### src/rtl/booth4_pkg.sv
// Shared widths, row-placement helpers and the sign-extension constant row for the
// radix-4 Booth partial-product reduction pipeline.
package booth4_pkg;

  localparam int PP_W     = 17;
  localparam int PP_NUM   = 8;
  localparam int P_W      = 32;
  localparam int ROW_STEP = 2;
  localparam int S1_ROWS  = 5;

  typedef logic [P_W-1:0] word_t;

  typedef struct packed {
    word_t sum;
    word_t carry;
  } sc_t;

  function automatic int row_off(input int i);
    return i * ROW_STEP;
  endfunction

  // Each row enters the tree with its MSB inverted, which biases it by +2^(PP_W-1).
  // This constant cancels all of those biases at once: -sum_i 2^(PP_W-1+2i).
  function automatic word_t sext_const(input int pp_w, input int pp_num);
    word_t acc;
    acc = '0;
    for (int i = 0; i < pp_num; i++) begin
      acc = acc + (word_t'(1) << (pp_w - 1 + row_off(i)));
    end
    return ~acc + word_t'(1);
  endfunction

  localparam word_t SEXT_CONST = sext_const(PP_W, PP_NUM);

endpackage

### src/rtl/csa_3_2.sv
// One row of 3:2 carry-save compressors: sum = a^b^c, carry = majority(a,b,c) at the next weight.
// Purely combinational; a carry out of the top bit is dropped, so results are modulo 2^W.
module csa_3_2 #(
  parameter int W = 32
) (
  input  logic [W-1:0] a,
  input  logic [W-1:0] b,
  input  logic [W-1:0] c,
  output logic [W-1:0] sum,
  output logic [W-1:0] carry
);

  logic [W-1:0] maj;

  always_comb begin
    maj   = (a & b) | (a & c) | (b & c);
    sum   = a ^ b ^ c;
    carry = maj << 1;
  end

endmodule

### src/rtl/booth4_wallace_pipe.sv
// Booth radix-4 Wallace reducer: 8 pp rows + neg row + constant row -> sum/carry in 2 stages.
// Define BOOTH_FINAL_CPA_EN to add a third stage producing out_prod; valid/ready with full throughput.
module booth4_wallace_pipe #(
  parameter int PP_W   = booth4_pkg::PP_W,
  parameter int PP_NUM = booth4_pkg::PP_NUM,
  parameter int P_W    = booth4_pkg::P_W
) (
  input  logic                   clk,
  input  logic                   rst,
  input  logic                   in_valid,
  output logic                   in_ready,
  input  logic [PP_NUM*PP_W-1:0] pp_bus,
  input  logic [PP_NUM-1:0]      neg_bus,
  output logic                   out_valid,
  input  logic                   out_ready,
  output logic [P_W-1:0]         out_sum,
  output logic [P_W-1:0]         out_carry
`ifdef BOOTH_FINAL_CPA_EN
  ,
  output logic [P_W-1:0]         out_prod
`endif
);
  import booth4_pkg::*;

  localparam int NROW      = PP_NUM + 2;
  localparam int NEG_ROW   = PP_NUM;
  localparam int CONST_ROW = PP_NUM + 1;
  localparam logic [P_W-1:0] CONST_VAL = sext_const(PP_W, PP_NUM);

  // ---------------- row formation ----------------
  logic [P_W-1:0] row [NROW];

  always_comb begin
    for (int i = 0; i < NROW; i++) begin
      row[i] = '0;
    end
    for (int i = 0; i < PP_NUM; i++) begin
      row[i][PP_W-1:0] = {~pp_bus[i*PP_W + PP_W - 1], pp_bus[i*PP_W +: PP_W-1]};
      row[i] = row[i] << row_off(i);
      row[NEG_ROW][row_off(i)] = neg_bus[i];
    end
    row[CONST_ROW] = CONST_VAL;
  end

  // ---------------- S1: CSA layers 1-2 (10 -> 5 rows) ----------------
  logic [P_W-1:0] l1 [6];
  logic [P_W-1:0] l2 [4];

  for (genvar g = 0; g < 3; g++) begin : g_l1
    csa_3_2 #(.W(P_W)) u_csa (
      .a    (row[3*g]),
      .b    (row[3*g+1]),
      .c    (row[3*g+2]),
      .sum  (l1[2*g]),
      .carry(l1[2*g+1])
    );
  end

  for (genvar g = 0; g < 2; g++) begin : g_l2
    csa_3_2 #(.W(P_W)) u_csa (
      .a    (l1[3*g]),
      .b    (l1[3*g+1]),
      .c    (l1[3*g+2]),
      .sum  (l2[2*g]),
      .carry(l2[2*g+1])
    );
  end

  logic                            v1_q, v1_d;
  logic [S1_ROWS-1:0][P_W-1:0]     s1_q, s1_d;

  // ---------------- S2: CSA layers 3-5 (5 -> 2 rows) ----------------
  logic [P_W-1:0] l3 [2];
  logic [P_W-1:0] l4 [2];
  logic [P_W-1:0] l5 [2];

  csa_3_2 #(.W(P_W)) u_csa_l3 (
    .a(s1_q[0]), .b(s1_q[1]), .c(s1_q[2]), .sum(l3[0]), .carry(l3[1])
  );
  csa_3_2 #(.W(P_W)) u_csa_l4 (
    .a(l3[0]), .b(l3[1]), .c(s1_q[3]), .sum(l4[0]), .carry(l4[1])
  );
  csa_3_2 #(.W(P_W)) u_csa_l5 (
    .a(l4[0]), .b(l4[1]), .c(s1_q[4]), .sum(l5[0]), .carry(l5[1])
  );

  logic v2_q, v2_d;
  sc_t  s2_q, s2_d;
  logic ld1, ld2;

`ifdef BOOTH_FINAL_CPA_EN
  logic           v3_q, v3_d;
  sc_t            s3_q, s3_d;
  logic [P_W-1:0] prod_q, prod_d;
  logic           ld3;
`endif

  // ---------------- handshake and next-state ----------------
  always_comb begin
`ifdef BOOTH_FINAL_CPA_EN
    ld3 = v2_q && (!v3_q || out_ready);
    ld2 = v1_q && (!v2_q || ld3);
`else
    ld2 = v1_q && (!v2_q || out_ready);
`endif
    in_ready = !v1_q || ld2;
    ld1      = in_valid && in_ready;

    v1_d = ld1 || (v1_q && !ld2);
    s1_d = s1_q;
    if (ld1) begin
      for (int j = 0; j < 4; j++) begin
        s1_d[j] = l2[j];
      end
      s1_d[4] = row[CONST_ROW];
    end

`ifdef BOOTH_FINAL_CPA_EN
    v2_d = ld2 || (v2_q && !ld3);
`else
    v2_d = ld2 || (v2_q && !out_ready);
`endif
    s2_d = s2_q;
    if (ld2) begin
      s2_d.sum   = l5[0];
      s2_d.carry = l5[1];
    end

`ifdef BOOTH_FINAL_CPA_EN
    v3_d   = ld3 || (v3_q && !out_ready);
    s3_d   = s3_q;
    prod_d = prod_q;
    if (ld3) begin
      s3_d   = s2_q;
      prod_d = s2_q.sum + s2_q.carry;
    end
`endif
  end

  always_ff @(posedge clk or posedge rst) begin
    if (rst) begin
      v1_q   <= 1'b0;
      s1_q   <= '0;
      v2_q   <= 1'b0;
      s2_q   <= '0;
`ifdef BOOTH_FINAL_CPA_EN
      v3_q   <= 1'b0;
      s3_q   <= '0;
      prod_q <= '0;
`endif
    end else begin
      v1_q   <= v1_d;
      s1_q   <= s1_d;
      v2_q   <= v2_d;
      s2_q   <= s2_d;
`ifdef BOOTH_FINAL_CPA_EN
      v3_q   <= v3_d;
      s3_q   <= s3_d;
      prod_q <= prod_d;
`endif
    end
  end

  // Outputs always come from the last stage so sum/carry stay aligned with out_prod.
  always_comb begin
`ifdef BOOTH_FINAL_CPA_EN
    out_valid = v3_q;
    out_sum   = s3_q.sum;
    out_carry = s3_q.carry;
    out_prod  = prod_q;
`else
    out_valid = v2_q;
    out_sum   = s2_q.sum;
    out_carry = s2_q.carry;
`endif
  end

endmodule
### config.mk
export PLATFORM = asap7
export DESIGN_NAME = booth4_wallace_pipe
export DESIGN_NICKNAME = d
export VERILOG_FILES = /design/src/rtl/booth4_pkg.sv /design/src/rtl/csa_3_2.sv /design/src/rtl/booth4_wallace_pipe.sv
export SDC_FILE = /design/constraint.sdc
export NUM_CORES = 1
export LEC_CHECK = 0
export BUFFER_PORTS_ARGS = -buffer_cell BUFx2_ASAP7_75t_R
export CELL_PAD_IN_SITES_DETAIL_PLACEMENT = 1
export CELL_PAD_IN_SITES_GLOBAL_PLACEMENT = 2
export CORE_UTILIZATION = 38
export CORNER = TC
export CTS_CLUSTER_DIAMETER = 30
export DETAILED_ROUTE_END_ITERATION = 7
export PLACE_DENSITY_LB_ADDON = 0.25
export SLEW_MARGIN = 5
export SYNTH_ARGS = -nofsm -noshare
export SYNTH_HDL_FRONTEND = slang
export SYNTH_HIERARCHICAL = 1
export SYNTH_MINIMUM_KEEP_SIZE = 0
export SYNTH_SLANG_ARGS = --single-unit
### constraint.sdc
# times in ps, capacitances in fF
create_clock -name clk -period 640 [get_ports clk]
set_input_delay 64 -clock clk [delete_from_list [all_inputs] [get_ports clk]]
set_output_delay 64 -clock clk [all_outputs]
set_load 5 [all_outputs]
[Word-level counts from Yosys, hierarchy flattened]
Cells that the tools add are included.
Word-level totals
  register bits: 192
  latch bits: 0
  memory bits (writable): 0
  memory bits (read-only): 0
  memories: 0
Cells by class
  add/sub/neg operators: 0
  multipliers: 0
  divide/modulo/power cells: 0
  order comparisons: 0
  eq/ne operators: 0
  shifts and indexed selects: 0
  multiplexer cells: 0
  bitwise logic cells: 64
  reductions and logical operators: 12
Operators by type and width (number)
  $or A31 B31 Y31: 14
  $and A31 B31 Y31: 13
  $xor A32 B32 Y32: 7
  $and A31 B30 Y31: 2
  $xor A21 B32 Y32: 1
  $xor A32 B27 Y32: 1
  $xor A32 B31 Y32: 1
  $and A29 B31 Y31: 1
  $and A31 B15 Y31: 1
  $or A31 B21 Y31: 1
  $or A31 B27 Y31: 1
  $xor A29 B31 Y31: 1
  $xor A31 B15 Y31: 1
  $and A29 B15 Y29: 1
  $and A23 B27 Y27: 1
  $and A25 B27 Y27: 1
  $xor A25 B27 Y27: 1
  $and A23 B25 Y25: 1
  $xor A23 B25 Y25: 1
  $and A17 B21 Y21: 1
  $and A19 B21 Y21: 1
  $xor A19 B21 Y21: 1
  $and A17 B19 Y19: 1
  $xor A17 B19 Y19: 1
  4 further kinds: 20

[Depth between registers and ports, before layout]
Gate-level depths: netlist of run 1.
  depth in word-level cells: 9
  gate-level depth with buffers: 9
  depth with buffers taken out: 9

[Hierarchy]
Netlist of run 1, hierarchy kept.
By module, submodules not included
  booth4_wallace_pipe: times used 1, cells an instance 841, area an instance 124.761 µm², seq. area each 73.921 µm²
  csa_3_2: times used 8, cells an instance 97, area an instance 9.506 µm², seq. area each 0.000 µm²

[Worst setup path before layout of run 1]
No wires, ideal clock.
  path kind: reg2reg
  from: register s1_q[48] in the netlist's numbering
  to: register s2_q, in the netlist out_sum[16]
  library setup time: 19.0 ps
  arrival: 281.2 ps
  required time: 621.0 ps
  path slack: 339.9 ps
  cell stages (with the launch flop): 10
  path buffers: 0
  cells stage by stage: DFFASRHQNx1 -> INVx1 -> FAx1 -> INVx1 -> FAx1 -> INVx1 -> FAx1 -> INVx1 -> OR3x1 -> OA21x2
RTL lines
  from (decl): RTL line booth4_wallace_pipe.sv:70  | logic [S1_ROWS-1:0][P_W-1:0] s1_q, s1_d;
  from (signal assigned): RTL line booth4_wallace_pipe.sv:143  | s1_q <= '0;
  from (signal assigned): RTL line booth4_wallace_pipe.sv:153  | s1_q <= s1_d;
  to (signal assigned): RTL line booth4_wallace_pipe.sv:145  | s2_q <= '0;
  to (signal assigned): RTL line booth4_wallace_pipe.sv:155  | s2_q <= s2_d;
  to (decl): RTL line booth4_wallace_pipe.sv:88  | sc_t s2_q, s2_d;

[Worst setup path in the final report of run 1]
  from: register v1_q
  to: register s1_q[86] in the netlist's numbering
On the way
  word-level cells in the longest chain between the ends: 3
  elaborated cells on any way between the ends: 4
RTL lines
  from (decl): RTL line booth4_wallace_pipe.sv:69  | logic v1_q, v1_d;
  from (signal assigned): RTL line booth4_wallace_pipe.sv:152  | v1_q <= v1_d;
  $logic_not A1 Y1 / $logic_and A1 B1 Y1 (equally long branches): RTL line booth4_wallace_pipe.sv:106, booth4_wallace_pipe.sv:104
  $logic_or A1 B1 Y1 *: RTL line booth4_wallace_pipe.sv:106  | in_ready = !v1_q || ld2;
  $logic_and A1 B1 Y1 *: RTL line booth4_wallace_pipe.sv:107  | ld1 = in_valid && in_ready;
Every way passes the cells marked *; elsewhere a longest branch is shown, timed or not.
A chain may end at the register's enable or synchronous reset.

==> impl_results.md, run 1 <==
* Run status: finished, final reports clean
* DR pass1 iterations at 3
* Total number of vias at 12435
* Critical path's slowest cell: NAND2x2
* Worst path max stage delay at 86 ps
* Largest net degree at the start of global routing at 79
* Min-Delay Path Class: in2reg
* Fraction of layout cells with a size suffix above 1 at 26.6%
* Critical path arrival at 490 ps
* WL M3 at 2.05 mm
* CTS tree: done
* Most common cell after layout, fill and taps aside: INVx1
* Leading area contributor after synthesis: DFFASRHQNx1
* Dpl cell area at 233 um2
* Distinct cells, synth at 18
* Vias in the first global route at 13614
* Worst-Skew Late Latency at 81 ps
* CTS sink count at 195
* Setup slack after layout at 208 ps
* Critical path class: reg2reg
* Power per cell area at 9450 mW/mm2
* Core area at 521 um2
* Leakage at 145 nW
* First-pass GRT wire length at 6.50 mm
* Initial Utilization at 38.6%
* Cell area after synthesis at 201 um2
* Row Count at 84
* TritonCTS Buffers at 17
* Placer's final routability congestion estimate at 0.539
* Routed wl M4 at 205 um
* Critical Path RT at 699 ps
* Resized cells post-CTS at 0
* Cells after Synth at 1617
* DR WL/cell at 1.65 um
* Worst Max-Slew Pin Slew at 221 ps
* Area growth from synthesis to layout at 19.6%
* Clock Tree Buf Depth at 2
* Worst-path fanout max at 74
* Die Width at 25.0 um
* Die area at 624 um2
* Top cells by area, synth: DFFASRHQNx1 (37%), FAx1 (25%), INVx1 (15%), OA21x2 (9.8%), OR2x2 (5.7%)
* Max-slew violation count at 0
* Antenna cells at 0
* Die Span Y at 25.0 um
* Total negative setup slack at 0 ps
* Overflow after GRT at 0
* Fin area at 240 um2
* Max frequency at 2.32 GHz
* Clock Pin Slew Worst Setup and Hold Paths at 15 ps
* VDD IR max at 2790 uV
* Root Buffer: BUFx8
* Hpwl dp at 3.14 mm
* M2 WL at 1.42 mm
* Setup bufs post-CTS at 0
* Final hold vios at 0
* Nature of the critical path startpoint: flip-flop
* Total track usage at 8.17%
* Worst slew margin at 31.1%
* I/O Pins at 214
* Warnings, synthesis at 40
* Final period util at 67.4%
* DR iter-0 viols at 249
* Routed Antenna Nets at 0
* Post-CTS Hold Fix Bufs at 0
* Hold_ws at 8.42 ps
* Htree depth at 4
* Final #Nets at 2558
* DRC at 0
* Synth top area share at 36.8%
* Setup Skew at 7.34 ps
* Commonest non-fill, non-tap cells in the layout: INVx1 (699), FAx1 (248), BUFx2 (214)
* Mean Syn Cell Area at 0.124 um2
* Fill count at 3747
* RSZ-0062 raised after global routing: false
* Min Tclk post-route at 432 ps
* Routed WL at 3.87 mm
* Worst Setup End Kind: flip-flop
* IO Port Bufs at 213
* Max Cap Viol at 0
* Sequential share of the synthesized area at 36.8%
* Flops & latches, synth at 195
* Vias per cell at 5.31
* Post-place setup slack at 227 ps
* Endpoints failing setup at 0
* Crit path cell chain: BUFx3 -> OR3x2 -> NAND2x2 -> BUFx10 -> OA21x2
-- registers in the layout, summed over array words and instances (netlist names) --
register   flops
s1_q         129
out_carry     32
v1_q           1
out_valid      1
out_sum       32
-- path summary, 6_finish.rpt --
| kind | endpoint | startpoint | slack (ps) | cells past startpoint |
|---|---|---|---|---|
| max reg2reg | s1_q[86] | v1_q | 208 | 5 |
| min | v1_q | in_valid | 8 | 2 |
| min reg2reg | out_carry[18] | out_carry[18] | 72 | 2 |
| max | s1_q[86] | v1_q | 208 | 5 |
| max in group asynchronous | s1_q[87] | rst | 470 | 3 |
| min in group asynchronous | out_carry[9] | rst | 21 | 2 |
-- through the flow --
| step | util [%] | cells | total power [mW] |
|---|---|---|---|
| floorplan | - | 1977 | 1.74 |
| global placement | 44.8 | 2311 | 1.91 |
| detailed placement | 44.8 | 2311 | 1.93 |
| CTS | 46.1 | 2342 | 2.30 |
| global route | 46.1 | 2342 | 2.38 |
| finish | 46.1 | 2342 | 2.27 |
-- final cells by class --
cell class	instances	area [um2]	share of cell area [%]
tap	168	4.90	2.04
timing repair buffer	222	16.6	6.91
tie	370	16.2	6.74
clock inverter	6	0.481	0.200
multi-input combinational	656	90.7	37.8
clock buffer	25	6.69	2.79
sequential	195	73.9	30.8
inverter	700	30.7	12.8
-- cells by family (layout without fill, tap and decap cells) --
group                    count (synthesis)  in the layout  share of synthesized area, %
adder cells (fa/ha/maj)                248            248                          25.2
XOR/XNOR                                16             16                          1.39
AO/OA/AOI/OAI                          194            194                          9.91
buffers and inverters                  756            953                          17.8
other                                   10            370                         0.218
flip-flops                             195            195                          36.8
AND/OR/NAND/NOR                        198            198                          8.66
-- metal layers --
| layer | global-route usage [%] | vias up | share of wire, % |
|---|---|---|---|
| M7 | 0 | - | 0 |
| M6 | 0 | 0 | 0 |
| M5 | 2.73 | 0 | 5.1 |
| M4 | 1.57 | 168 | 5.3 |
| M3 | 17.8 | 446 | 53 |
| M2 | 17.7 | 7266 | 37 |
| M1 | - | 4555 | - |
-- cell usage after synthesis (all sizes together) --
cell	instances
BUF	56
DFFASRHQN	195
TIELO	9
AO21	1
XNOR2	16
OR3	65
NAND2	1
OR2	130
OA21	192
OA31	1
INV	700
TIEHI	1
NOR2	2
FA	248
-- power by group --
part	leakage, nW	switching, mW	internal [mW]	total [mW]
Combinational	97.2	0.745	0.598	1.34
Clock	10.9	0.145	0.222	0.367
Sequential	36.8	0.0333	0.526	0.559
-- worst max-delay path: cells and delay by family (launching register included) --
kind,cells,cell delay [ps]
AO/OA/AOI/OAI,1,39
buffers and inverters,2,119
flip-flops,1,61
AND/OR/NAND/NOR,2,139
No activity file was read; power rests on OpenSTA's default activity.
==> run 2: changes to the inputs <==
- CORE_UTILIZATION: 38 -> 35
- clock period: 640 -> 355 ps (I/O delays scaled with it)
==> run 2 against run 1 <==
Net effect: power grew 78%; combinational power grew 80%; core utilization shrank 3.8 points; clock skew shrank 0.070 ps; cell count grew 0.77%; sequential share of layout area shrank 0.084 points; routed wire length grew 3.1%.
==> impl_results.md, run 2 (synthesis results as in run 1) <==
* Total number of vias at 12572 (+1.1%)
* Min Tclk post-route at 330 ps (-102 ps)
* Fraction of layout cells with a size suffix above 1 at 27.0% (+0.34 points)
* CTS sink count at 195 (unchanged)
* Power per cell area at 16800 mW/mm2 (+77%)
* Root Buffer: BUFx8
* Die area at 674 um2 (+7.9%)
* Overflow after GRT at 0 (unchanged)
* Antenna cells at 0 (unchanged)
* First-pass GRT wire length at 6.68 mm (+2.8%)
* Placer's final routability congestion estimate at 0.551 (+2.2%)
* Hold_ws at 8.82 ps (+0.404 ps)
* Max Cap Viol at 0 (unchanged)
* Largest net degree at the start of global routing at 91 (+15%)
* Worst-Skew Late Latency at 84 ps (+3 ps)
* Hpwl dp at 3.15 mm (+0.41%)
* Routed WL at 3.99 mm (+3.1%)
* Core area at 568 um2 (+9.2%)
* Critical Path RT at 417 ps (-282 ps)
* DR iter-0 viols at 259 (+4.0%)
* Vias in the first global route at 13468 (-1.1%)
* Final #Nets at 2569 (+0.43%)
* Commonest non-fill, non-tap cells in the layout: INVx1 (699), FAx1 (248), BUFx2 (219)
* I/O Pins at 214 (unchanged)
* Area growth from synthesis to layout at 19.9%
* TritonCTS Buffers at 17 (unchanged)
* DR WL/cell at 1.69 um (+2.3%)
* Nature of the critical path startpoint: flip-flop
* Routed Antenna Nets at 0 (unchanged)
* Max frequency at 3.03 GHz (+31%)
* Total negative setup slack at 0 ps (unchanged)
* Die Span Y at 26.0 um (+3.9%)
* Leakage at 145 nW (+0.31%)
* DR pass1 iterations at 4 (+1)
* Htree depth at 4 (unchanged)
* Most common cell after layout, fill and taps aside: INVx1
* Max reg flops at 129 (unchanged)
* Post-place setup slack at 31.1 ps (-196 ps)
* Final period util at 92.8% (+25 points)
* Die Width at 26.0 um (+3.9%)
* Endpoints failing setup at 0 (unchanged)
* Fin area at 241 um2 (+0.27%)
* DRC at 0 (unchanged)
* IO Port Bufs at 213 (unchanged)
* Worst slew margin at 49.1% (+18 points)
* Worst Setup End Kind: flip-flop
* Min-Delay Path Class: in2async
* Setup Skew at 7.27 ps (-0.0697 ps)
* Worst Max-Slew Pin Slew at 163 ps (-57.7 ps)
* Row Count at 88 (+4.8%)
* Critical path arrival at 391 ps (-99 ps)
* Clock Tree Buf Depth at 2 (unchanged)
* Critical path class: reg2reg
* VDD IR max at 3860 uV (+38%)
* Initial Utilization at 35.3% (-3.2 points)
* Total track usage at 7.80% (-0.37 points)
* CTS tree: done
* RSZ-0062 raised after global routing: false
* Clock Pin Slew Worst Setup and Hold Paths at 13 ps (-2 ps)
* Final core utilization at 42.4% (-3.8 points)
* Run status: finished, final reports clean
* Max-slew violation count at 0 (unchanged)
* Setup slack after layout at 25.4 ps (-183 ps)
* Dpl cell area at 234 um2 (+0.44%)
* Final hold vios at 0 (unchanged)
* Worst-path fanout max at 2 (-97%)
* Vias per cell at 5.33 (+0.33%)
* Top reg by flops: s1_q
run 2: cell types whose count changed in the layout (fill, tap and decap cells not counted):
cell,previous run,this run
BUFx2,214,219
BUFx3,5,9
BUFx10,4,1
BUFx6f,3,6
INVx3,3,6
BUFx8,5,3
INVx4,4,3
INVx5,0,1
run 2: final timing paths:
check,slack [ps],from,endpoint,cells after the start
max in group asynchronous,212,rst,s1_q[24],5
worst min-delay path,9,rst,s1_q[72],4
worst max register to register,25,s1_q[54],out_sum[22],9
worst max-delay path,25,s1_q[54],out_sum[22],9
min in group clk,16,in_valid,v1_q,4
worst min register to register,72,out_carry[19],out_carry[19],2
run 2: layer usage:
metal / GRT usage (%) / vias to the layer above / wire length (um)
M1: - / 4578 / -
M2: 17.8 / 7358 / 1600
M3: 15.7 / 466 / 1970
M4: 2.25 / 170 / 244
M5: 2.47 / 0 / 174
M6: 0 / 0 / 0
M7: 0 / - / 0
run 2: area by class of cell:
class,instances,area [um2]
Sequential cell,195,73.9
Fill cell,3912,328
Tie cell,370,16.2
Tap cell,176,5.13
Clock inverter,9,0.700
Timing Repair Buffer,233,17.7
Clock buffer,21,5.80
Multi-Input combinational cell,656,90.7
Inverter,700,30.7
run 2: power breakdown:
group | internal (mW) | switching (mW)
Clock | 0.352 | 0.266
Sequential | 0.948 | 0.0602
Combinational | 1.08 | 1.33
run 2: per-stage QoR:
| stage | power [mW] | std cells |
|---|---|---|
| CTS | 4.08 | 2360 |
| global placement | 3.43 | 2326 |
| floorplan | 3.13 | 1977 |
| global route | 4.25 | 2360 |
| finish | 4.04 | 2360 |
| detailed placement | 3.46 | 2326 |
run 2: critical path, stage by stage (launching register included):
cell	delay, ps
DFFASRHQNx1	55
INVx1	20
FAx1	47
INVx1	21
FAx1	49
INVx1	22
FAx1	44
INVx1	13
OR3x1	16
OA21x2	21
run 2: what timing repair did:
action | CTS | global route
setup buffers | 0 | 0
hold endpoints to repair | 55 | 0
resized for setup | 0 | 0
hold buffers | 4 | 0
==> run 3: changes to the inputs <==
- ABC_AREA: default -> 1
- CAP_MARGIN: default -> 0
- CORE_UTILIZATION: 35 -> 36
==> run 3 against run 2 <==
Net effect: clock power increased by 3%; global-route usage decreased by 0.43 points; worst hold slack improved by 0.68 ps; die area increased by 8.3%; power increased by 2.0%; sequential share of layout area decreased by 2.8 points; clock skew increased by 1.2 ps; critical endpoint is now out_sum[29].
==> impl_results.md, run 3 <==
* Leakage at 149 nW (+2.5%)
* Critical Path RT at 413 ps (-3 ps)
* Die Width at 27.0 um (+4.1%)
* Placer's final routability congestion estimate at 0.544 (-1.3%)
* DRC at 0 (unchanged)
* VDD IR max at 4280 uV (+11%)
* TritonCTS Buffers at 17 (unchanged)
* Register area at 73.9 um2 (unchanged)
* Nature of the critical path startpoint: flip-flop
* Worst-Skew Late Latency at 85 ps (about the same)
* DR WL/cell at 1.60 um (-5.5%)
* Hold Path Stages at 4
* Max frequency at 3.10 GHz (+2.1%)
* Min Tclk post-route at 323 ps (-6.74 ps)
* I/O Pins at 214 (unchanged)
* Warnings, synthesis at 40 (unchanged)
* Fraction of layout cells with a size suffix above 1 at 17.6% (-9.3 points)
* Vias in the first global route at 14500 (+7.7%)
* RSZ-0062 raised after global routing: false
* Total Power at 4.12 mW (+2.0%)
* Area growth from synthesis to layout at 17.6%
* Run status: finished, final reports clean
* IO Port Bufs at 213 (unchanged)
* Synth top area share at 32.8% (-4.0 points)
* Worst Setup End Kind: flip-flop
* Fill count at 4147 (+6.0%)
* R2R depth at 9 (unchanged)
* Final period util at 90.9% (-1.9 points)
* Power per cell area at 15600 mW/mm2 (-7.2%)
* Cells after Synth at 1754 (+8.5%)
* Worst slew margin at 36.5% (-13 points)
* CTS tree: done
* First-pass GRT wire length at 6.96 mm (+4.2%)
* Routed Antenna Nets at 0 (unchanged)
* Commonest cells post-synth: INVx1 (701), FAx1 (248), DFFASRHQNx1 (195)
* Clock Pin Slew Worst Setup and Hold Paths at 14 ps (about the same)
* Max Cap Viol at 0 (unchanged)
* Hpwl dp at 3.28 mm (+4.1%)
* Endpoints failing setup at 0 (unchanged)
* Overflow after GRT at 0 (unchanged)
* Cell area after synthesis at 225 um2 (+12%)
* Max reg flops at 129 (unchanged)
* Distinct cells, synth at 21 (+3)
* Top_reg_cell synth: DFFASRHQNx1
* Min-Delay Path Class: in2reg
* Worst-path fanout max at 2 (unchanged)
* Critical path arrival at 381 ps (-10 ps)
* Sequential share of the synthesized area at 32.8% (-4.0 points)
* Worst Max-Slew Pin Slew at 203 ps (+40.5 ps)
* Total track usage at 7.37% (-0.43 points)
* Top reg by flops: s1_q
* Total negative setup slack at 0 ps (unchanged)
* Top cells by area, synth: DFFASRHQNx1 (33%), FAx1 (22%), INVx1 (14%), OAI21x1 (10%), NAND2x2 (8.4%)
* Commonest non-fill, non-tap cells in the layout: INVx1 (700), FAx1 (248), BUFx2 (224)
* Leading area contributor after synthesis: DFFASRHQNx1
* Flops & latches, synth at 195 (unchanged)
* Count leader, synth: INVx1
* Antenna cells at 0 (unchanged)
* Root Buffer: BUFx8
* Total number of vias at 13189 (+4.9%)
* Area of the multi-input gates at 112 um2 (+24%)
* Core area at 620 um2 (+9.0%)
* Ys async rst share at 100% (unchanged)
* Initial Utilization at 36.3% (+0.99 points)
* Mean Syn Cell Area at 0.128 um2 (+3.3%)
* Die area at 729 um2 (+8.3%)
* Die Span Y at 27.0 um (+4.1%)
* Clock Tree Buf Depth at 2 (unchanged)
* Htree depth at 4 (unchanged)
* Routed WL at 4.01 mm (+0.50%)
* Row Count at 92 (+4.5%)
* CTS sink count at 195 (unchanged)
* Final #Nets at 2710 (+5.5%)
* Largest net degree at the start of global routing at 76 (-16%)
* DR pass1 iterations at 3 (-1)
* Final hold vios at 0 (unchanged)
* DR iter-0 viols at 219 (-15%)
* Vias per cell at 5.25 (-1.4%)
* Critical path class: reg2reg
* Setup Skew at 8.49 ps (+1.22 ps)
* Max-slew violation count at 0 (unchanged)
* Most common cell after layout, fill and taps aside: INVx1
* Setup bufs post-CTS at 0 (unchanged)
## run 3: path summary, 6_finish.rpt
check                             from     endpoint  slack (ps)
setup / recovery              s1_q[61]  out_sum[29]          32
hold / removal               out_ready         v1_q          10
setup reg to reg              s1_q[61]  out_sum[29]          32
hold reg to reg            out_sum[20]  out_sum[20]          56
max in group asynchronous          rst      s1_q[3]         185
min in group asynchronous          rst     s1_q[12]          17
## run 3: area by class of cell
class	count	share of cell area, %
clock buffers	19	2.06
tie cells	370	6.12
clock inverters	13	0.557
inverters	702	11.6
multi-input cells	783	42.4
flip-flops and latches	195	27.9
repair buffers	245	7.25
well taps	184	2.03
## run 3: report_power, final
part	total [mW]	leakage (nW)	switching [mW]	internal (mW)
sequential	1.01	33.6	0.118	0.894
combinational	2.47	105	1.55	0.916
clock	0.637	10.1	0.293	0.345
total	4.12	149	1.96	2.16
## run 3: metal layers
layer | track usage, % | wire (um) | vias to the layer above
M5 | 2.26 | 165 | 2
M4 | 1.94 | 184 | 156
M6 | 0 | 0 | 0
M3 | 15.0 | 2060 | 403
M1 | - | - | 4924
M7 | 0 | 0 | -
M2 | 16.9 | 1600 | 7704
## run 3: logic make-up (layout without fill, tap and decap cells)
family	Yosys count	count (layout)	synth area share, %
flip-flops	195	195	32.8
AO/OA/AOI/OAI	196	196	10.1
adder cells (fa/ha/maj)	248	248	22.5
XOR/XNOR	16	16	1.24
other	10	370	0.194
AND/OR/NAND/NOR	323	323	16.0
buffers and inverters	766	979	17.1
## run 3: timing repair
item | CTS | global route
hold endpoints to repair | 59 | 2
gates resized for setup | 0 | 0
hold buffers | 8 | 1
## run 3: stage by stage
| step | util (%) | instance area, um2 | setup slack (ps) | instances | hold WS, ps |
|---|---|---|---|---|---|
| detailed placement | 41.5 | 257 | 31.6 | 2470 | 56.9 |
| global placement | 41.5 | 257 | 34.2 | 2470 | 55.5 |
| finish | 42.7 | 265 | 32.2 | 2511 | 9.50 |
| CTS | 42.7 | 265 | 26.3 | 2510 | 0.592 |
| global route | 42.7 | 265 | 11.9 | 2511 | 5.23 |
| floorplan | - | 241 | 54.5 | 2114 | 32.3 |
## run 3: worst max-delay path, stage by stage (launching register included)
cell         delay [ps]
DFFASRHQNx1          56
INVx1                24
FAx1                 48
INVx1                20
FAx1                 43
INVx1                19
FAx1                 45
INVx1                18
NAND2x1              13
OAI21x1              12
